This run uses the ASAP7 PDK with modified .lib files. The gates' delay, capacitance and power values were changed, so the results differ from those of the original ASAP7. The other PDK files (.lef, .gds, wire RC) are unchanged.

--- config.mk ---
export PLATFORM = asap7
export DESIGN_NAME = mem2axi
export DESIGN_NICKNAME = d
export VERILOG_FILES = /design/src/rtl/axi_pkg.sv /design/src/rtl/mem2axi.sv
export SDC_FILE = /design/constraint.sdc
export NUM_CORES = 1
export LEC_CHECK = 0
export ABC_AREA = 1
export ABC_CLOCK_PERIOD_IN_PS = 538
export BUFFER_PORTS_ARGS = -buffer_cell BUFx2_ASAP7_75t_R
export CAP_MARGIN = 5
export CORE_AREA = 1.5 1.5 14.6 14.8
export CORNER = TC
export CTS_CLUSTER_SIZE = 10
export DETAILED_ROUTE_END_ITERATION = 10
export DIE_AREA = 0 0 16.1 16.3
export GPL_TIMING_DRIVEN = 0
export PLACE_DENSITY_LB_ADDON = 0.3
export SLEW_MARGIN = 20
export SYNTH_ARGS = -nofsm -noshare
export SYNTH_HDL_FRONTEND = slang
export SYNTH_SLANG_ARGS = --single-unit
export TC_NLDM_LIB_FILES = /design/modified/asap7sc7p5t_AO_RVT_TT_nldm_211120.lib /design/modified/asap7sc7p5t_INVBUF_RVT_TT_nldm_220122.lib /design/modified/asap7sc7p5t_OA_RVT_TT_nldm_211120.lib /design/modified/asap7sc7p5t_SIMPLE_RVT_TT_nldm_211120.lib /design/modified/asap7sc7p5t_SEQ_RVT_TT_nldm_220123.lib
--- constraint.sdc ---
# times in ps, capacitances in fF
create_clock -name clk -period 538 [get_ports clk]
set_clock_uncertainty 10 [all_clocks]
set_input_delay 53.8 -clock clk [delete_from_list [all_inputs] [get_ports clk]]
set_output_delay 53.8 -clock clk [all_outputs]
set_load 2 [all_outputs]
--- src/rtl/axi_pkg.sv ---
// axi_pkg: AXI4 response/burst/size encodings and the mem2axi FSM state type.
package axi_pkg;

   // AXI response codes (also the encoding of the bridge's `bad` output)
   localparam logic [1:0] RESP_OKAY   = 2'b00;
   localparam logic [1:0] RESP_EXOKAY = 2'b01;
   localparam logic [1:0] RESP_SLVERR = 2'b10;
   localparam logic [1:0] RESP_DECERR = 2'b11;

   // AXI burst encodings
   localparam logic [1:0] BURST_FIXED = 2'b00;
   localparam logic [1:0] BURST_INCR  = 2'b01;
   localparam logic [1:0] BURST_WRAP  = 2'b10;

   // Size encoding for a 32-bit beat, and the single-beat length
   localparam logic [2:0] AXI_SIZE_4B = 3'b010;
   localparam logic [7:0] AXI_LEN_1   = 8'd0;

   // Bridge FSM states
   typedef enum logic [2:0] {
      IDLE = 3'd0,
      RD_A = 3'd1,
      RD_D = 3'd2,
      WR_A = 3'd3,
      WR_B = 3'd4
   } state_t;

   // Anything other than OKAY is reported as a write error
   function automatic logic resp_is_err(input logic [1:0] resp);
      return (resp != RESP_OKAY);
   endfunction

endpackage

--- src/rtl/mem2axi.sv ---
// mem2axi: single-outstanding bridge from the cs/we/addr/byte_en request port to a
// single-beat AXI4 initiator. Define MEM2AXI_WPOST_EN to post writes: the bridge
// returns to IDLE after AW/W, tracks the B response in the background and flags
// an errored B on wr_err; later AR/AW issue waits for that B (ordering).
// The byte strobe and read data ports are named byte_en/dout because `byte` and
// `do` are reserved words in SystemVerilog.
module mem2axi
   import axi_pkg::*;
#(
   parameter int ID_W   = 10,
   parameter int ID_VAL = 0
) (
   input  logic            clk,
   input  logic            rst,
   // request port
   input  logic            cs,
   input  logic            we,
   input  logic [31:0]     addr,
   input  logic [3:0]      byte_en,
   input  logic [31:0]     di,
   output logic [31:0]     dout,
   output logic [1:0]      bad,
   output logic            busy,
   output logic            wr_err,
   // AXI write address
   output logic [ID_W-1:0] awid,
   output logic [31:0]     awaddr,
   output logic [7:0]      awlen,
   output logic [2:0]      awsize,
   output logic [1:0]      awburst,
   output logic            awvalid,
   input  logic            awready,
   // AXI write data
   output logic [31:0]     wdata,
   output logic [3:0]      wstrb,
   output logic            wlast,
   output logic            wvalid,
   input  logic            wready,
   // AXI write response
   input  logic [ID_W-1:0] bid,
   input  logic [1:0]      bresp,
   input  logic            bvalid,
   output logic            bready,
   // AXI read address
   output logic [ID_W-1:0] arid,
   output logic [31:0]     araddr,
   output logic [7:0]      arlen,
   output logic [2:0]      arsize,
   output logic [1:0]      arburst,
   output logic            arvalid,
   input  logic            arready,
   // AXI read data
   input  logic [ID_W-1:0] rid,
   input  logic [31:0]     rdata,
   input  logic [1:0]      rresp,
   input  logic            rlast,
   input  logic            rvalid,
   output logic            rready
);

   localparam logic [ID_W-1:0] ID_CONST = ID_W'(ID_VAL);

   state_t      state_r, state_nx;
   logic [29:0] addr_r;
   logic [3:0]  be_r;
   logic [31:0] di_r;
   logic        issued_r, issued_nx;
   logic        arvalid_r, arvalid_nx;
   logic        awvalid_r, awvalid_nx;
   logic        wvalid_r, wvalid_nx;
   logic        rready_r, rready_nx;
   logic        bready_r, bready_nx;
   logic [31:0] dout_r, dout_nx;
   logic [1:0]  bad_r, bad_nx;
   logic        busy_r, busy_nx;
   logic        wr_err_r, wr_err_nx;
   logic        b_pend_r, b_pend_nx;
   logic        accept_s;
   logic        go_s;
   logic        aw_left_s;
   logic        w_left_s;
   logic        unused_s;

   // IDs, beat routing and the low address bits play no part in a single-beat,
   // single-outstanding, word-aligned bridge.
   assign unused_s = ^{bid, rid, rlast, addr[1:0]};

   // Next-state and next-output logic; every output is registered from these values.
   always_comb begin
      state_nx   = state_r;
      issued_nx  = issued_r;
      arvalid_nx = arvalid_r;
      awvalid_nx = awvalid_r;
      wvalid_nx  = wvalid_r;
      rready_nx  = rready_r;
      bready_nx  = bready_r;
      dout_nx    = dout_r;
      bad_nx     = bad_r;
      wr_err_nx  = 1'b0;
      b_pend_nx  = b_pend_r;
      accept_s   = 1'b0;
      aw_left_s  = awvalid_r & ~awready;
      w_left_s   = wvalid_r & ~wready;

`ifdef MEM2AXI_WPOST_EN
      // Background B response for a posted write (bready mirrors b_pend).
      if (b_pend_r && bvalid) begin
         b_pend_nx = 1'b0;
         bready_nx = 1'b0;
         wr_err_nx = resp_is_err(bresp);
      end else begin
         b_pend_nx = b_pend_r;
      end
`endif

      // A new AR/AW may be issued only once no posted B is outstanding.
      go_s = ~b_pend_nx;

      case (state_r)
         IDLE: begin
            if (cs) begin
               accept_s  = 1'b1;
               issued_nx = go_s;
               if (we) begin
                  state_nx   = WR_A;
                  awvalid_nx = go_s;
                  wvalid_nx  = go_s;
               end else begin
                  state_nx   = RD_A;
                  arvalid_nx = go_s;
               end
            end else begin
               state_nx = IDLE;
            end
         end

         RD_A: begin
            if (!issued_r) begin
               // Captured while a posted B was pending: issue once it clears.
               issued_nx  = go_s;
               arvalid_nx = go_s;
            end else if (arready) begin
               issued_nx  = 1'b0;
               arvalid_nx = 1'b0;
               rready_nx  = 1'b1;
               state_nx   = RD_D;
            end else begin
               arvalid_nx = 1'b1;
            end
         end

         RD_D: begin
            if (rvalid) begin
               dout_nx   = rdata;
               bad_nx    = rresp;
               rready_nx = 1'b0;
               state_nx  = IDLE;
            end else begin
               rready_nx = 1'b1;
            end
         end

         WR_A: begin
            if (!issued_r) begin
               issued_nx  = go_s;
               awvalid_nx = go_s;
               wvalid_nx  = go_s;
            end else begin
               // AW and W each drop on their own handshake.
               awvalid_nx = aw_left_s;
               wvalid_nx  = w_left_s;
               if (!aw_left_s && !w_left_s) begin
                  issued_nx = 1'b0;
`ifdef MEM2AXI_WPOST_EN
                  state_nx  = IDLE;
                  bad_nx    = RESP_OKAY;
                  b_pend_nx = 1'b1;
                  bready_nx = 1'b1;
`else
                  state_nx  = WR_B;
                  bready_nx = 1'b1;
`endif
               end else begin
                  state_nx = WR_A;
               end
            end
         end

         WR_B: begin
            if (bvalid) begin
               bad_nx    = bresp;
               bready_nx = 1'b0;
               state_nx  = IDLE;
            end else begin
               bready_nx = 1'b1;
            end
         end

         default: begin
            state_nx   = IDLE;
            issued_nx  = 1'b0;
            arvalid_nx = 1'b0;
            awvalid_nx = 1'b0;
            wvalid_nx  = 1'b0;
            rready_nx  = 1'b0;
            bready_nx  = 1'b0;
            b_pend_nx  = 1'b0;
         end
      endcase

      busy_nx = (state_nx != IDLE);
   end

   // State and registered outputs; reset drops every valid/ready immediately.
   always_ff @(posedge clk or posedge rst) begin
      if (rst) begin
         state_r   <= IDLE;
         issued_r  <= 1'b0;
         arvalid_r <= 1'b0;
         awvalid_r <= 1'b0;
         wvalid_r  <= 1'b0;
         rready_r  <= 1'b0;
         bready_r  <= 1'b0;
         dout_r    <= 32'h0000_0000;
         bad_r     <= RESP_OKAY;
         busy_r    <= 1'b0;
         wr_err_r  <= 1'b0;
         b_pend_r  <= 1'b0;
      end else begin
         state_r   <= state_nx;
         issued_r  <= issued_nx;
         arvalid_r <= arvalid_nx;
         awvalid_r <= awvalid_nx;
         wvalid_r  <= wvalid_nx;
         rready_r  <= rready_nx;
         bready_r  <= bready_nx;
         dout_r    <= dout_nx;
         bad_r     <= bad_nx;
         busy_r    <= busy_nx;
         wr_err_r  <= wr_err_nx;
         b_pend_r  <= b_pend_nx;
      end
   end

   // Request capture at acceptance; requester inputs are ignored afterwards.
   always_ff @(posedge clk or posedge rst) begin
      if (rst) begin
         addr_r <= 30'd0;
         be_r   <= 4'h0;
         di_r   <= 32'h0000_0000;
      end else if (accept_s) begin
         addr_r <= addr[31:2];
         be_r   <= byte_en;
         di_r   <= di;
      end else begin
         addr_r <= addr_r;
         be_r   <= be_r;
         di_r   <= di_r;
      end
   end

   // Requester side
   assign dout    = dout_r;
   assign bad     = bad_r;
   assign busy    = busy_r;
   assign wr_err  = wr_err_r;

   // AXI write channels
   assign awid    = ID_CONST;
   assign awaddr  = {addr_r, 2'b00};
   assign awlen   = AXI_LEN_1;
   assign awsize  = AXI_SIZE_4B;
   assign awburst = BURST_INCR;
   assign awvalid = awvalid_r;
   assign wdata   = di_r;
   assign wstrb   = be_r;
   assign wlast   = 1'b1;
   assign wvalid  = wvalid_r;
   assign bready  = bready_r;

   // AXI read channels
   assign arid    = ID_CONST;
   assign araddr  = {addr_r, 2'b00};
   assign arlen   = AXI_LEN_1;
   assign arsize  = AXI_SIZE_4B;
   assign arburst = BURST_INCR;
   assign arvalid = arvalid_r;
   assign rready  = rready_r;

endmodule

--- asap7_excerpts/config.mk ---
# Excerpt of asap7/config.mk
# A value set with ?= is a default, which the design's own settings replace.
export DONT_USE_CELLS          = *x1p*_ASAP7* *xp*_ASAP7*
export DONT_USE_CELLS          += SDF* ICG*
export MIN_ROUTING_LAYER       ?= M2
export MIN_CLK_ROUTING_LAYER   ?= M4
export MAX_ROUTING_LAYER       ?= M7
--- asap7_excerpts/tech.lef ---
# Excerpt of asap7/lef/asap7_tech_1x_201209.lef
LAYER M2
  TYPE ROUTING ;
  DIRECTION HORIZONTAL ;
  WIDTH 0.018 ;
  PITCH 0.045 0.036 ;
END M2
LAYER M3
  TYPE ROUTING ;
  DIRECTION VERTICAL ;
  PITCH 0.036 ;
  WIDTH 0.018 ;
END M3
LAYER M4
  TYPE ROUTING ;
  DIRECTION HORIZONTAL ;
  PITCH 0.048 ;
  WIDTH 0.024 ;
END M4
LAYER M5
  TYPE ROUTING ;
  DIRECTION VERTICAL ;
  PITCH 0.048 ;
  WIDTH 0.024 ;
END M5
LAYER M6
  TYPE ROUTING ;
  DIRECTION HORIZONTAL ;
  PITCH 0.064 ;
  WIDTH 0.032 ;
END M6
LAYER M7
  TYPE ROUTING ;
  DIRECTION VERTICAL ;
  PITCH 0.064 ;
  WIDTH 0.032 ;
  TYPE ROUTING ;
  DIRECTION VERTICAL ;
END M7
# Excerpt of asap7/lef/asap7sc7p5t_28_R_1x_220121a.lef
SITE asap7sc7p5t
  CLASS CORE ;
  SIZE 0.054 BY 0.270 ;
END asap7sc7p5t
--- asap7_excerpts/setRC.tcl ---
# Excerpt of asap7/setRC.tcl
# Resistance in kohm and capacitance in fF, per um of wire. Final timing uses extracted values instead.
set_layer_rc -layer M2 -resistance 4.62311E-02 -capacitance 1.84542E-01
set_layer_rc -layer M3 -resistance 3.63251E-02 -capacitance 1.53955E-01
set_layer_rc -layer M4 -resistance 2.03083E-02 -capacitance 1.89434E-01
set_layer_rc -layer M5 -resistance 1.93005E-02 -capacitance 1.71593E-01
set_layer_rc -layer M6 -resistance 1.18619E-02 -capacitance 1.76146E-01
set_layer_rc -layer M7 -resistance 1.25311E-02 -capacitance 1.47030E-01
set_wire_rc -signal -resistance 3.23151E-02 -capacitance 1.73323E-01
set_wire_rc -clock -resistance 5.13971E-02 -capacitance 1.44549E-01
--- asap7_excerpts/modified/cells.lib ---
/* modified .lib: these are not the original PDK's values */
/* Excerpt of the modified library that the flow read. Cells: for some kinds of gate, the type with
   the most total area after synthesis (run 1). Some cells of the worst setup path after synthesis
   (run 1) are included. Some of that path's arcs have their delay table, with only the index points
   near the path's slews and loads. Where several tables fit an arc's edges, the slowest sets its
   delay; tables that set no delay on this path are left out. The other tables are samples, cut to
   their first index points. Units and nominal conditions, the same in each file, are given once.
   Other cells, attributes and tables are omitted. */
/* /design/modified/asap7sc7p5t_AO_RVT_TT_nldm_211120.lib (modified) */
library (asap7sc7p5t_AO_RVT_TT_nldm_211120) {
  delay_model : table_lookup;
  capacitive_load_unit (1,ff);
  leakage_power_unit : "1pW";
  time_unit : "1ps";
  voltage_unit : "1V";
  nom_voltage : 0.7;
  lu_table_template (delay_template_7x7_x1) {
    variable_1 : input_net_transition;
    variable_2 : total_output_net_capacitance;
  }
  power_lut_template (power_template_7x7_x1) {
    variable_1 : input_transition_time;
    variable_2 : total_output_net_capacitance;
  }
  cell (AO21x1_ASAP7_75t_R) {
    area : 0.08748;
    leakage_power () {
      value : 228.106;
    }
    pin (Y) {
      direction : output;
      function : "(A1 * A2) + (B)";
      internal_power () {
        related_pin : "B";
        when : "(!A1 * !A2)";
        rise_power (power_template_7x7_x1) {
          index_1 ("5, 10, 20");
          index_2 ("0.72, 1.44");
          values ( \
            "0.101072, 0.105126", \
            "0.096912, 0.100737", \
            "0.092836, 0.0960597" \
          );
        }
      }
    }
    pin (A1) {
      direction : input;
      capacitance : 0.711712;
    }
    pin (A2) {
      direction : input;
      capacitance : 0.729626;
    }
    pin (B) {
      direction : input;
      capacitance : 0.730543;
    }
  }
  cell (AOI21x1_ASAP7_75t_R) {
    area : 0.11664;
    pin (Y) {
      direction : output;
      function : "(!A1 * !B) + (!A2 * !B)";
      timing () {
        related_pin : "B";
        timing_sense : negative_unate;
        timing_type : combinational;
        when : "(A1 * !A2)";
        cell_fall (delay_template_7x7_x1) {
          index_1 ("20, 40, 80");
          index_2 ("2.88, 5.76");
          values ( \
            "19.7401, 27.9457", \
            "26.4013, 36.224", \
            "35.469, 48.6632" \
          );
        }
      }
    }
    pin (A1) {
      direction : input;
      capacitance : 1.42403;
    }
    pin (A2) {
      direction : input;
      capacitance : 1.23301;
    }
    pin (B) {
      direction : input;
      capacitance : 1.45199;
    }
  }
}
/* /design/modified/asap7sc7p5t_INVBUF_RVT_TT_nldm_220122.lib (modified) */
library (asap7sc7p5t_INVBUF_RVT_TT_nldm_211120) {
  lu_table_template (delay_template_7x7_x1) {
    variable_1 : input_net_transition;
    variable_2 : total_output_net_capacitance;
  }
  power_lut_template (power_template_7x7_x1) {
    variable_1 : input_transition_time;
    variable_2 : total_output_net_capacitance;
  }
  cell (BUFx2_ASAP7_75t_R) {
    area : 0.0729;
    leakage_power () {
      value : 255.117;
    }
    pin (Y) {
      direction : output;
      function : "A";
      timing () {
        related_pin : "A";
        timing_sense : positive_unate;
        timing_type : combinational;
        cell_rise (delay_template_7x7_x1) {
          index_1 ("5, 10");
          index_2 ("1.44, 2.88, 5.76");
          values ( \
            "17.6533, 21.1095, 27.3377", \
            "19.5063, 22.89, 29.2323" \
          );
        }
      }
      internal_power () {
        related_pin : "A";
        rise_power (power_template_7x7_x1) {
          index_1 ("5, 10, 20");
          index_2 ("1.44, 2.88, 5.76");
          values ( \
            "0.290234, 0.304114, 0.316647", \
            "0.284147, 0.296874, 0.311068", \
            "0.271477, 0.279601, 0.288715" \
          );
        }
      }
    }
    pin (A) {
      direction : input;
      capacitance : 0.512908;
    }
  }
  cell (INVx1_ASAP7_75t_R) {
    area : 0.04374;
    leakage_power () {
      value : 72.6455;
    }
    pin (Y) {
      direction : output;
      function : "!A";
    }
    pin (A) {
      direction : input;
      capacitance : 0.675722;
    }
  }
  cell (INVx2_ASAP7_75t_R) {
    area : 0.05832;
    pin (Y) {
      direction : output;
      function : "!A";
      timing () {
        related_pin : "A";
        timing_sense : negative_unate;
        timing_type : combinational;
        cell_rise (delay_template_7x7_x1) {
          index_1 ("20, 40, 80");
          index_2 ("2.88, 5.76");
          values ( \
            "26.0818, 36.5737", \
            "35.347, 48.9477", \
            "47.947, 67.0565" \
          );
        }
      }
    }
    pin (A) {
      direction : input;
      capacitance : 1.30016;
    }
  }
  cell (INVx3_ASAP7_75t_R) {
    area : 0.0729;
    pin (Y) {
      direction : output;
      function : "!A";
      timing () {
        related_pin : "A";
        timing_sense : negative_unate;
        timing_type : combinational;
        cell_rise (delay_template_7x7_x1) {
          index_1 ("40, 80");
          index_2 ("1.44, 2.88");
          values ( \
            "22.8291, 30.0652", \
            "30.6495, 40.6504" \
          );
        }
      }
    }
    pin (A) {
      direction : input;
      capacitance : 1.92588;
    }
  }
}
/* /design/modified/asap7sc7p5t_OA_RVT_TT_nldm_211120.lib (modified) */
library (asap7sc7p5t_OA_RVT_TT_nldm_211120) {
  lu_table_template (delay_template_7x7_x1) {
    variable_1 : input_net_transition;
    variable_2 : total_output_net_capacitance;
  }
  cell (OAI21x1_ASAP7_75t_R) {
    area : 0.11664;
    leakage_power () {
      value : 149.891;
    }
    pin (Y) {
      direction : output;
      function : "(!A1 * !A2) + (!B)";
      timing () {
        related_pin : "A1";
        timing_sense : negative_unate;
        timing_type : combinational;
        cell_rise (delay_template_7x7_x1) {
          index_1 ("5, 10");
          index_2 ("0.72, 1.44");
          values ( \
            "14.9808, 19.113", \
            "17.1805, 21.3542" \
          );
        }
      }
    }
    pin (A1) {
      direction : input;
      capacitance : 1.05678;
    }
    pin (A2) {
      direction : input;
      capacitance : 0.904872;
    }
    pin (B) {
      direction : input;
      capacitance : 1.18816;
    }
  }
}
/* /design/modified/asap7sc7p5t_SIMPLE_RVT_TT_nldm_211120.lib (modified) */
library (asap7sc7p5t_SIMPLE_RVT_TT_nldm_211120) {
  lu_table_template (delay_template_7x7_x1) {
    variable_1 : input_net_transition;
    variable_2 : total_output_net_capacitance;
  }
  cell (AND2x2_ASAP7_75t_R) {
    area : 0.08748;
    leakage_power () {
      value : 263.623;
    }
    pin (Y) {
      direction : output;
      function : "(A * B)";
    }
    pin (A) {
      direction : input;
      capacitance : 0.405994;
    }
    pin (B) {
      direction : input;
      capacitance : 0.44211;
    }
  }
  cell (AND3x1_ASAP7_75t_R) {
    area : 0.08748;
    pin (Y) {
      direction : output;
      function : "(A * B * C)";
      timing () {
        related_pin : "B";
        timing_sense : positive_unate;
        timing_type : combinational;
        cell_rise (delay_template_7x7_x1) {
          index_1 ("20, 40, 80");
          index_2 ("2.88, 5.76");
          values ( \
            "35.4274, 46.8876", \
            "39.4233, 50.9524", \
            "45.2295, 56.932" \
          );
        }
      }
    }
    pin (A) {
      direction : input;
      capacitance : 0.495394;
    }
    pin (B) {
      direction : input;
      capacitance : 0.464533;
    }
    pin (C) {
      direction : input;
      capacitance : 0.463924;
    }
  }
  cell (NAND2x1_ASAP7_75t_R) {
    area : 0.08748;
    leakage_power () {
      value : 85.7614;
    }
    pin (Y) {
      direction : output;
      function : "(!A) + (!B)";
      timing () {
        related_pin : "B";
        timing_sense : negative_unate;
        timing_type : combinational;
        cell_rise (delay_template_7x7_x1) {
          index_1 ("10, 20, 40");
          index_2 ("0.72, 1.44, 2.88");
          values ( \
            "11.1782, 14.4855, 20.9465", \
            "14.6392, 18.4579, 24.9167", \
            "19.5535, 24.7635, 32.8748" \
          );
        }
        cell_fall (delay_template_7x7_x1) {
          index_1 ("20, 40");
          index_2 ("0.72, 1.44, 2.88");
          values ( \
            "11.2374, 14.4197, 19.5203", \
            "14.1941, 18.5891, 25.4838" \
          );
        }
      }
    }
    pin (A) {
      direction : input;
      capacitance : 1.0694;
    }
    pin (B) {
      direction : input;
      capacitance : 1.06956;
    }
  }
  cell (NOR2x1_ASAP7_75t_R) {
    area : 0.08748;
    leakage_power () {
      value : 73.0359;
    }
    pin (Y) {
      direction : output;
      function : "(!A * !B)";
      timing () {
        related_pin : "A";
        timing_sense : negative_unate;
        timing_type : combinational;
        cell_rise (delay_template_7x7_x1) {
          index_1 ("5, 10");
          index_2 ("0.72, 1.44, 2.88");
          values ( \
            "16.1433, 21.0234, 30.6372", \
            "18.7586, 23.6773, 33.3411" \
          );
        }
      }
    }
    pin (A) {
      direction : input;
      capacitance : 1.12152;
    }
    pin (B) {
      direction : input;
      capacitance : 1.13924;
    }
  }
  cell (OR2x2_ASAP7_75t_R) {
    area : 0.08748;
    leakage_power () {
      value : 186.231;
    }
    pin (Y) {
      direction : output;
      function : "(A) + (B)";
      timing () {
        related_pin : "A";
        timing_sense : positive_unate;
        timing_type : combinational;
        cell_rise (delay_template_7x7_x1) {
          index_1 ("5, 10, 20");
          index_2 ("1.44, 2.88, 5.76");
          values ( \
            "21.8674, 25.8548, 32.9877", \
            "23.9525, 27.9587, 35.0949", \
            "27.9323, 31.8868, 39.0201" \
          );
        }
      }
    }
    pin (A) {
      direction : input;
      capacitance : 0.491515;
    }
    pin (B) {
      direction : input;
      capacitance : 0.505141;
    }
  }
  cell (TIEHIx1_ASAP7_75t_R) {
    area : 0.04374;
    leakage_power () {
      value : 1.40293;
    }
    pin (H) {
      direction : output;
      function : "1";
    }
  }
}
/* /design/modified/asap7sc7p5t_SEQ_RVT_TT_nldm_220123.lib (modified) */
library (asap7sc7p5t_SEQ_RVT_TT_nldm_220123) {
  lu_table_template (delay_template_7x7) {
    variable_1 : input_net_transition;
    variable_2 : total_output_net_capacitance;
  }
  power_lut_template (passive_power_template_7x1) {
    variable_1 : input_transition_time;
  }
  cell (DFFASRHQNx1_ASAP7_75t_R) {
    area : 0.37908;
    leakage_power () {
      value : 268.356;
    }
    pin (QN) {
      direction : output;
      function : "IQN";
      timing () {
        related_pin : "CLK";
        timing_sense : non_unate;
        timing_type : rising_edge;
        cell_fall (delay_template_7x7) {
          index_1 ("5, 10");
          index_2 ("1.44, 2.88, 5.76, 11.52");
          values ( \
            "73.8289, 85.3644, 102.42, 129.87", \
            "76.0195, 87.5607, 104.616, 132.072" \
          );
        }
      }
    }
    pin (CLK) {
      direction : input;
      capacitance : 0.407351;
      internal_power () {
        when : "(!D * !RESETN * !SETN * !QN)";
        rise_power (passive_power_template_7x1) {
          index_1 ("5, 10, 20");
          values ( \
            "0.339108, 0.335417, 0.32922" \
          );
        }
      }
    }
    pin (D) {
      direction : input;
      capacitance : 0.494278;
    }
    pin (RESETN) {
      direction : input;
      capacitance : 0.651015;
    }
    pin (SETN) {
      direction : input;
      capacitance : 0.949916;
    }
    ff (IQN,IQNN) {
      clear : "!SETN";
      clocked_on : "CLK";
      next_state : "!D";
      preset : "!RESETN";
    }
  }
}
# results with the modified .lib
# Use of the excerpt's cells after synthesis (run 1)
[synth_cell_usage]
columns = ["cell", "count", "area_um2"]
rows = [
  ["DFFASRHQNx1", 110, 41.699],
  ["AO21x1", 105, 9.185],
  ["BUFx2", 86, 6.269],
  ["NOR2x1", 66, 5.774],
  ["INVx1", 117, 5.118],
  ["AND2x2", 40, 3.499],
  ["NAND2x1", 17, 1.487],
  ["OAI21x1", 7, 0.816],
  ["AND3x1", 9, 0.787],
  ["AOI21x1", 4, 0.467],
  ["OR2x2", 2, 0.175],
  ["INVx2", 2, 0.117],
  ["INVx3", 1, 0.073],
  ["TIEHIx1", 1, 0.044],
  ["types not in the excerpt (10)", 26, 3.310],
  ["all cells", 593, 78.819],
]

# Slew, load and delay along the worst setup path after synthesis (run 1)
# OpenSTA, ideal clock, no wires.
[synth_launch]
path_kind = "register to register"
launch_clk_at_ps = 0.0
[synth_path_arcs]
columns = ["cell", "arc", "edges", "input_transition_ps", "output_load_fF", "arc_delay_ps"]
rows = [
  ["DFFASRHQNx1", "CLK to QN", "rise to fall", 0.0, 4.62, 93.5],
  ["INVx2", "A to Y", "fall to rise", 62.5, 3.52, 46.1],
  ["AND3x1", "B to Y", "rise to rise", 53.6, 2.90, 41.5],
  ["AOI21x1", "B to Y", "rise to fall", 30.8, 3.99, 26.8],
  ["INVx3", "A to Y", "fall to rise", 42.0, 2.14, 26.8],
  ["NAND2x1", "B to Y", "rise to fall", 30.2, 1.07, 14.6],
  ["NAND2x1", "B to Y", "fall to rise", 17.8, 0.49, 12.7],
]
[synth_path_end]
t_arrival_ps = 262.0
required_time_ps = 498.4
path_slack_ps = 236.4

# results with the modified .lib
==> flow_summary_export.csv, run 1 <==
group,metric,value,unit
run_status,run_status,"completed",
clock_tree,post_cts_gate_resize_count,0,
cells_and_area,layout-drive-gt1-share,46.42,%
power,vdd_drop_max,3.992,mV
logic_synthesis,ys_seq_area_share,52.90,%
route,m2Wirelength,725,microns
cells_and_area,finish.net_count,1247,
run,max_cap_violations,0,
logic_synthesis,flip_flop_cell_with_the_highest_count_after_synthesis,"DFFASRHQNx1",
timing,tightestPinTransition,103.6,ps
power,totalPowerFinal,1.683,mW
floorplanning,core,169.4,sq um
floorplanning,chipHeight,16.30,microns
clock_tree,setup_buffers_after_cts,0,
timing,achievable-frequency,3084,MHz
setup_path,crit_arrival,361,ps
cells_and_area,antennaDiodeCount,0,
route,m3RoutedLength,949,microns
placement,detailed_place_hpwl,1628,microns
timing,timing.final.hold_violations,0,
timing,post-route-worst-setup-slack,213.7,ps
cells_and_area,syn2layout_area_growth,47.84,%
floorplanning,rows,48,
global_route,grt-ovfl-total,0,
route,route.vias.total,6607,
cells_and_area,count_of_placed_standard_cells_in_the_final_layout_fillers_left_out,1214,
route,drc,0,
logic_synthesis,synthCells,593,
timing,whs,5.353,ps
timing,tcrit_tclk_final,60.27,%
timing,setup_viol_count_final,0,
power,lkg_pwr,129.1,nW
setup_path,worstPathMaxFanout,7,
logic_synthesis,synth.ff_latch_count,110,
placement,dp_slack,215.9,ps
floorplanning,initial_util,46.54,%
placement,gp_congestion,0.5644,
timing,rsz0062_at_grt,"no",
route,post_drt_wl_per_cell,1.736,microns
global_route,grtUsageTotal,9.605,%
power,power_per_cell_area,14450,nW/um^2
logic_synthesis,post_synthesis_async_set_or_reset_flop_share,100.0,%
clock_tree,cts_buffers,9,
min_path,hold_path.class,"primary input to flop",
route,detailedRoute.firstIterationViolations,132,
clock_tree,ctsHtreeMaxLevel,3,
clock_tree,cts_hold_buf,99,
timing,finalMaxSlewViolations,0,
clock_tree,numClockSinks,110,
logic_synthesis,syn-cell-area,78.82,sq um
global_route,grt_pass1_vias,6276,
floorplanning,die_x,16.10,microns
route,drt-vias-per-instance,5.442,
placement,placedCellCount,1098,
floorplanning,die_area,262.4,sq um
logic_synthesis,yosysWarnings,1,
setup_path,kind_of_start_point_of_the_critical_path,"flop",
global_route,largest_net_degree_at_the_start_of_global_routing,31,
logic_synthesis,post_synth_num_cell_types,24,
placement,io_buffers,246,
clock_tree,clock_latency,67,ps
setup_path,worst_ep_required_time,574,ps
timing,max_slew_margin,67.62,%
clock_tree,cts.reportedPaths.clkPinSlew,32,ps
route,route.m4.wl,276,microns
route,detail-route-antenna-nets,0,
logic_synthesis,synthesis.area_per_instance,0.1329,sq um
route,first_pass_iters,3,
timing,finalCriticalPeriod,324.3,ps
global_route,grt_first_pass_wirelength,3267,microns
clock_tree,cts_tree,"done",
setup_path,cp-end-kind,"flop",
clock_tree,cts_root_buf,"BUFx4",
route,routed_wirelength,2107,microns
clock_tree,clock_path_buffers,2,
setup_path,timing.setup.critical_path_class,"flop to flop",
floorplanning,design.portCount,322,
## power breakdown
group,total [mW],switching (mW),internal (mW)
Clock,0.153,0.0724,0.0803
Combinational,0.944,0.400,0.543
Sequential,0.587,0.0771,0.510
## worst paths after layout
check | depth (start not counted) | to | start | slack, ps
setup / recovery | 6 | bad[0] | state_r[2] | 214
max in group asynchronous | 5 | wdata[13] | rst | 390
hold / removal | 3 | wdata[3] | di[3] | 5
setup reg to reg | 6 | bad[0] | state_r[2] | 214
hold reg to reg | 1 | rready | rready | 64
min in group asynchronous | 3 | dout[30] | rst | 7
## cells in the mapped netlist (3+ instances only)
cell / instances / area share, %
AND2x2: 40 / 4.4
AND3x1: 9 / 1.0
AO21x1: 105 / 12
AOI21x1: 4 / 0.59
BUFx2: 86 / 8.0
BUFx3: 9 / 1.0
BUFx4f: 6 / 0.89
BUFx6f: 3 / 0.55
DFFASRHQNx1: 110 / 53
INVx1: 117 / 6.5
NAND2x1: 17 / 1.9
NOR2x1: 66 / 7.3
OAI21x1: 7 / 1.0
## worst max-delay path, stage by stage (launching register included)
cell and delay (ps):
DFFASRHQNx1 108, INVx2 46, NAND2x1 45, AOI21x1 37, INVx3 29, NAND2x1 15, NAND2x1 13
## logic make-up (layout without fill, tap and decap cells)
kind of cell	count (synthesis)	count (layout)	share of synthesized area [%]
compound gates	117	117	13.50
buf+inv	227	592	17.91
flops	110	110	52.90
other cells	2	162	0.1110
simple gates	137	137	15.58
## stage by stage
step / cell area, sq um / setup TNS (ps) / util (%)
detailed placement: 107.6 / 0 / 63.51
CTS: 116.5 / 0 / 68.76
floorplan: 85.82 / 0 / -
global route: 116.5 / 0 / 68.80
global placement: 106.6 / -14516 / 62.91
finish: 116.5 / 0 / 68.80
## placed cells by master (no fill, tap or decap), types with 3 or more instances in the layout
master       netlist  routed
INVx1            117     116
AND2x2            40      40
INVx3              1       4
AO21x1           105     105
AOI21x1            4       4
TIEHIx1            1     115
TIELOx1            1      47
BUFx4f             6       6
OAI21x1            7       7
BUFx3              9       9
BUFx2             86     433
AND3x1             9       9
INVx4              1       3
BUFx6f             3       3
BUFx4              0       9
DFFASRHQNx1      110     110
BUFx16f            0       3
NAND2x1           17      17
NOR2x1            66      66
## routing by layer
layer	GRT usage [%]	vias up	part of all wire, %
M7	0	-	0
M6	0	2	0
M5	4.020	2	7.4
M4	4.281	150	13
M3	18.92	563	45
M2	20.03	3329	34
M1	-	2561	-
## state kept, by name, indices dropped and copies added (netlist names)
name      count
addr_r       30
arvalid       1
awvalid       1
bad           2
bready        1
busy          1
dout         32
issued_r      1
rready        1
state_r       3
wdata        32
wstrb         4
wvalid        1
## cell type report
cell class / count / area, sq um
Clock inverter: 4 / 0.3062
Clock buffer: 12 / 1.371
Timing Repair Buffer: 349 / 26.19
Tap cell: 96 / 2.799
Buffer: 106 / 8.719
Sequential cell: 110 / 41.70
Tie cell: 162 / 7.086
Inverter: 121 / 5.438
Fill cell: 846 / 52.84
Multi-Input combinational cell: 254 / 22.92
No activity file was read; power rests on OpenSTA's default activity.
==> inputs of run 2 (changes only) <==
ABC_CLOCK_PERIOD_IN_PS = 280   (was 538)
CORE_AREA = 1.5 1.5 15.2 15.4   (was 1.5 1.5 14.6 14.8)
DIE_AREA = 0 0 16.7 16.9   (was 0 0 16.1 16.3)
clock period = 280 ps   (was 538 ps; I/O delays follow)
# results with the modified .lib
==> run 2 against run 1 <==
  * The flow now finishes with violations (negative setup slack)
  * Via count up 19%
  * Total power rose by 110%
  * Sequential power increased by 93%
  * Clock-buffer cell count shrank 3
  * Die area grew 7.5%
  * Setup slack worse by 230 ps
  * Hold slack got worse by 0.61 ps
  * Non-clock buffer count grew 225
  * First-iteration DRC count down 32%
  * Sequential share of layout area decreased by 5.1 points
==> flow_summary_export.csv, run 2 (synthesis gave the netlist of run 1 again) <==
group,metric,value,unit
run_status,run_status,"finished with violations",
run_status,failed_checks,"negative setup slack",
clock_tree,cts_tree,"done",
setup_path,worst_r2r_dst,"dout[6]",
clock_tree,clock_latency,70,ps
clock_tree,clock_path_buffers,2,
cells_and_area,finish.net_count,1472,
power,totalPowerFinal,3.530,mW
timing,tcrit_tclk_final,104.6,%
power,vdd_drop_max,7.114,mV
placement,gp_congestion,0.5532,
setup_path,r2r_start,"state_r[2]",
setup_path,kind_of_start_point_of_the_critical_path,"flop",
cells_and_area,final_area,135.8,sq um
cells_and_area,most_common_cell_after_layout_fill_and_taps_aside,"BUFx2",
placement,dp_slack,-42.02,ps
timing,max_slew_margin,70.13,%
timing,achievable-frequency,3416,MHz
route,detailedRoute.firstIterationViolations,90,
placement,placedInstanceArea,107.8,sq um
route,first_pass_iters,4,
setup_path,cp-end-kind,"flop",
clock_tree,numClockSinks,110,
route,route.vias.total,7850,
placement,detailed_place_hpwl,1602,microns
global_route,grt_first_pass_wirelength,3549,microns
route,drt-vias-per-instance,5.433,
setup_path,worstPathMaxFanout,10,
floorplanning,core,188.1,sq um
cells_and_area,layout-drive-gt1-share,57.26,%
setup_path,crit_arrival,347,ps
setup_path,rrSetupSlack,-13,ps
clock_tree,cts_root_buf,"BUFx4",
global_route,largest_net_degree_at_the_start_of_global_routing,45,
floorplanning,chipHeight,16.90,microns
floorplanning,initial_util,41.90,%
power,power_per_cell_area,25990,nW/um^2
route,routed_wirelength,2583,microns
floorplanning,die_x,16.70,microns
power,lkg_pwr,168.9,nW
global_route,grt-ovfl-total,0,
setup_path,timing.setup.critical_path_class,"flop to flop",
timing,finalMaxSlewViolations,0,
global_route,grtUsageTotal,9.712,%
clock_tree,cts_buffers,9,
global_route,grt_pass1_vias,7157,
min_path,hold_path.class,"primary input to flop",
cells_and_area,antennaDiodeCount,0,
setup_path,worst_ep_required_time,334,ps
run,max_cap_violations,0,
cells_and_area,layout_common_cells,"BUFx2, TIEHIx1, DFFASRHQNx1, AO21x1, INVx1",
timing,tightestPinTransition,95.59,ps
timing,tns_setup,-230.9,ps
setup_path,critical_path.endpoint,"dout[6]",
timing,setup_viol_count_final,34,
timing,post-route-worst-setup-slack,-12.76,ps
clock_tree,cts.reportedPaths.clkPinSlew,33,ps
cells_and_area,syn2layout_area_growth,72.31,%
placement,io_buffers,246,
route,detail-route-antenna-nets,0,
floorplanning,rows,51,
setup_path,cp-startpoint,"state_r[2]",
route,post_drt_wl_per_cell,1.788,microns
floorplanning,die_area,282.2,sq um
floorplanning,design.portCount,322,
route,drc,0,
timing,finalCriticalPeriod,292.8,ps
clock_tree,ctsHtreeMaxLevel,3,
timing,rsz0062_at_grt,"yes",
timing,timing.final.hold_violations,0,
setup_path,r2r_cells,6,
==> run 2: cell types whose count changed in the layout (fill, tap and decap cells not counted), moves of 4 or more <==
cell and change:
AND2x2 -4, AND2x4 +4, BUFx2 +182, BUFx3 +25, BUFx6f +20, INVx1 -13
INVx2 +11, NOR2x1 -7, NOR2x2 +7
==> run 2: layer usage <==
metal | up-vias | wire [microns] | global-route usage (%)
M1 | 3011 | - | -
M2 | 3989 | 791 | 19.34
M3 | 696 | 1285 | 19.71
M4 | 154 | 363 | 5.089
M5 | 0 | 143 | 3.463
M6 | 0 | 0 | 0
M7 | - | 0 | 0
==> run 2: repair_timing <==
item | in CTS | in global routing
hold buffers | 226 | 80
resized for setup | 22 | 46
setup endpoints to repair | 118 | 124
endpoints found under the hold margin | 130 | 80
pin swaps | 2 | 6
setup buffers | 14 | 21
cloned | 0 | 2
==> run 2: worst max-delay path: stages (launching register included) <==
cell         delay [ps]
DFFASRHQNx1          76
BUFx3                30
AND2x2               29
NAND3x2              39
INVx4                38
BUFx6f               33
AO21x1               28
==> run 2: area by class of cell <==
| type | instances | area (sq um) |
|---|---|---|
| buffer | 89 | 8.325 |
| fill | 791 | 52.31 |
| clock buffer | 9 | 0.9185 |
| inverter | 121 | 5.701 |
| multi-input combinational | 254 | 23.77 |
| tie | 162 | 7.086 |
| sequential | 110 | 41.70 |
| timing repair buffer | 591 | 44.73 |
| clock inverter | 7 | 0.6124 |
| tap | 102 | 2.974 |
==> run 2: report_power, final <==
part / switching [mW] / internal, mW
logic: 0.854 / 1.28
clock network: 0.154 / 0.111
registers: 0.151 / 0.979
==> run 2: metrics by stage <==
stage | hold slack [ps] | cells | util (%)
3_3_place_gp | 43.39 | 1101 | 56.88
3_5_place_dp | 38.76 | 1103 | 57.31
5_1_grt | 2.694 | 1445 | 72.19
4_1_cts | -6.048 | 1354 | 67.69
2_1_floorplan | 25.62 | 753 | -
6_report | 4.738 | 1445 | 72.19
==> run 2: worst min-delay path by stage <==
stage | from | end | cells after the start | slack, ps
6_report | we | arvalid | 5 | 5
5_1_grt | we | arvalid | 5 | 3
4_1_cts | di[31] | wdata[31] | 4 | -6
3_5_place_dp | rst | wdata[10] | 2 | 39
3_3_place_gp | rdata[14] | dout[14] | 2 | 43
2_1_floorplan | rdata[0] | dout[0] | 1 | 26
==> inputs of run 3 (changes only) <==
CORE_AREA = 1.5 1.5 11.9 19.8   (was 1.5 1.5 15.2 15.4)
DIE_AREA = 0 0 13.4 21.3   (was 0 0 16.7 16.9)
# results with the modified .lib
==> run 3 against run 2 <==
  * Hold slack worse by 4.6 ps
  * Largest cell class unchanged
  * Cell count increased by 2.8%
  * Critical endpoint is now dout[5]
  * Die area is 1.1% higher
  * The run still ends with negative setup slack unresolved
  * Sequential share of layout area fell by 1.6 points
==> flow_summary_export.csv, run 3 (synthesis gave the netlist of run 1 again) <==
group,metric,value,unit
run_status,run_status,"finished with violations",
run_status,failed_checks,"negative setup slack",
clock_tree,clock_latency,69,ps
cells_and_area,final_area,143.5,sq um
route,drc,0,
floorplanning,initial_util,42.02,%
timing,max_slew_margin,71.56,%
placement,placedInstanceArea,108.9,sq um
timing,achievable-frequency,3323,MHz
cells_and_area,syn2layout_area_growth,82.02,%
timing,tcrit_tclk_final,107.5,%
setup_path,critical-path-slowest-cell,"DFFASRHQNx1",
route,first_pass_iters,3,
global_route,grt_first_pass_wirelength,3612,microns
global_route,busiest_layer,"M3",
floorplanning,core,187.6,sq um
timing,rsz0062_at_grt,"yes",
floorplanning,die_area,285.4,sq um
cells_and_area,most_common_cell_after_layout_fill_and_taps_aside,"BUFx2",
clock_tree,cts_tree,"done",
setup_path,worst_ep_required_time,331,ps
placement,detailed_place_hpwl,1694,microns
timing,post-route-worst-setup-slack,-20.96,ps
setup_path,kind_of_start_point_of_the_critical_path,"flop",
floorplanning,chipHeight,21.30,microns
cells_and_area,finish.net_count,1482,
route,post_drt_wl_per_cell,1.917,microns
cells_and_area,fillers,724,
setup_path,worstPathMaxFanout,10,
timing,tightestPinTransition,91.01,ps
cells_and_area,layout-drive-gt1-share,59.76,%
power,vdd_drop_max,13.74,mV
floorplanning,rows,67,
clock_tree,numClockSinks,110,
placement,io_buffers,246,
run,max_cap_violations,0,
placement,gp_congestion,0.5613,
setup_path,worstPathCellList,"AND2x2 -> NAND3x2 -> INVx4 -> BUFx3 -> AO21x1",
route,route.vias.total,8037,
clock_tree,ctsHtreeMaxLevel,3,
global_route,grt-ovfl-total,0,
global_route,grtUsageTotal,9.888,%
min_path,hold_path.class,"primary input to flop",
route,detailedRoute.firstIterationViolations,172,
timing,setup_viol_count_final,90,
route,drt-vias-per-instance,5.408,
setup_path,cp-end-kind,"flop",
global_route,grt.m4_usage,3.155,%
setup_path,timing.setup.critical_path_class,"flop to flop",
floorplanning,design.portCount,322,
route,routed_wirelength,2848,microns
power,lkg_pwr,191.6,nW
global_route,grt_use_m2,17.48,%
setup_path,cp_slowest_stage_delay,99,ps
route,detail-route-antenna-nets,0,
timing,timing.final.hold_violations,0,
global_route,grt_pass1_vias,7245,
floorplanning,die_x,13.40,microns
clock_tree,cts_buffers,9,
clock_tree,cts_root_buf,"BUFx4",
cells_and_area,layout_common_cells,"BUFx2, TIEHIx1, DFFASRHQNx1, AO21x1, INVx1",
clock_tree,cts.reportedPaths.clkPinSlew,31,ps
timing,whs,0.1381,ps
timing,finalCriticalPeriod,301.0,ps
cells_and_area,finish.utilization,76.49,%
power,power_per_cell_area,27310,nW/um^2
cells_and_area,antennaDiodeCount,0,
clock_tree,clock_path_buffers,2,
timing,finalMaxSlewViolations,0,
setup_path,crit_arrival,352,ps
global_route,largest_net_degree_at_the_start_of_global_routing,46,
global_route,gr-usage-m3,21.88,%
run 3: changes by cell type in the layout (fill, tap and decap cells not counted), sizes merged:
| cell | before | now |
|---|---|---|
| BUF | 689 | 702 |
| INV | 128 | 124 |
run 3: where the power goes:
group          switching, mW  internal, mW  total, mW
logic                  0.926          1.55       2.47
registers              0.175         0.980       1.16
clock network          0.138         0.153      0.291
run 3: cell type report:
type | instances | area [sq um] | area share [%]
Timing Repair Buffer | 593 | 48.14 | 33.56
Sequential cell | 110 | 41.70 | 29.07
Multi-Input combinational cell | 254 | 25.19 | 17.56
Buffer | 97 | 10.13 | 7.063
Tie cell | 162 | 7.086 | 4.939
Inverter | 121 | 5.715 | 3.984
Tap cell | 134 | 3.907 | 2.724
Clock buffer | 12 | 1.371 | 0.9553
Clock inverter | 3 | 0.2187 | 0.1524
run 3: critical path, delay by kind of cell, from the launching register on:
kind                   cells  cell delay, ps
AOI/OAI and AO/OA          1              32
DFF                        1              99
buffers and inverters      2              67
and+or+nand+nor            2              78
run 3: through the flow:
| stage | std cells | TNS (ps) | total power [mW] | setup WS (ps) |
|---|---|---|---|---|
| after CTS | 1396 | -468.2 | 3.415 | -16.47 |
| after detailed placement | 1135 | -1724 | 2.941 | -42.85 |
| after floorplan | 753 | -72.66 | 2.329 | -18.94 |
| after global routing | 1486 | -1779 | 4.018 | -27.87 |
| final | 1486 | -943.8 | 3.918 | -20.96 |
| after global placement | 1133 | -8625 | 2.926 | -76.07 |
run 3: metal layers:
metal / wire, microns / up-vias
M1: - / 3030
M3: 1578 / 632
M6: 0 / 0
M2: 808 / 4186
M7: 0 / -
M4: 268 / 187
M5: 192 / 2
run 3: timing repair:
action / in CTS / in global routing
setup buffers: 12 / 19
endpoints found under the setup margin: 112 / 137
endpoints found under the hold margin: 127 / 68
hold buffers: 233 / 68
cloned: 2 / 12
resized for setup: 34 / 126
pin swaps: 5 / 49
run 3: path summary, 6_finish.rpt:
check	start	slack, ps	end	depth (start not counted)
max	state_r[0]	-21	dout[5]	5
max in group asynchronous	rst	191	wdata[17]	5
max reg2reg	state_r[0]	-21	dout[5]	5
min reg2reg	rready	64	rready	1
min in group asynchronous	rst	16	wdata[31]	5
min	rvalid	0.1	rready	5
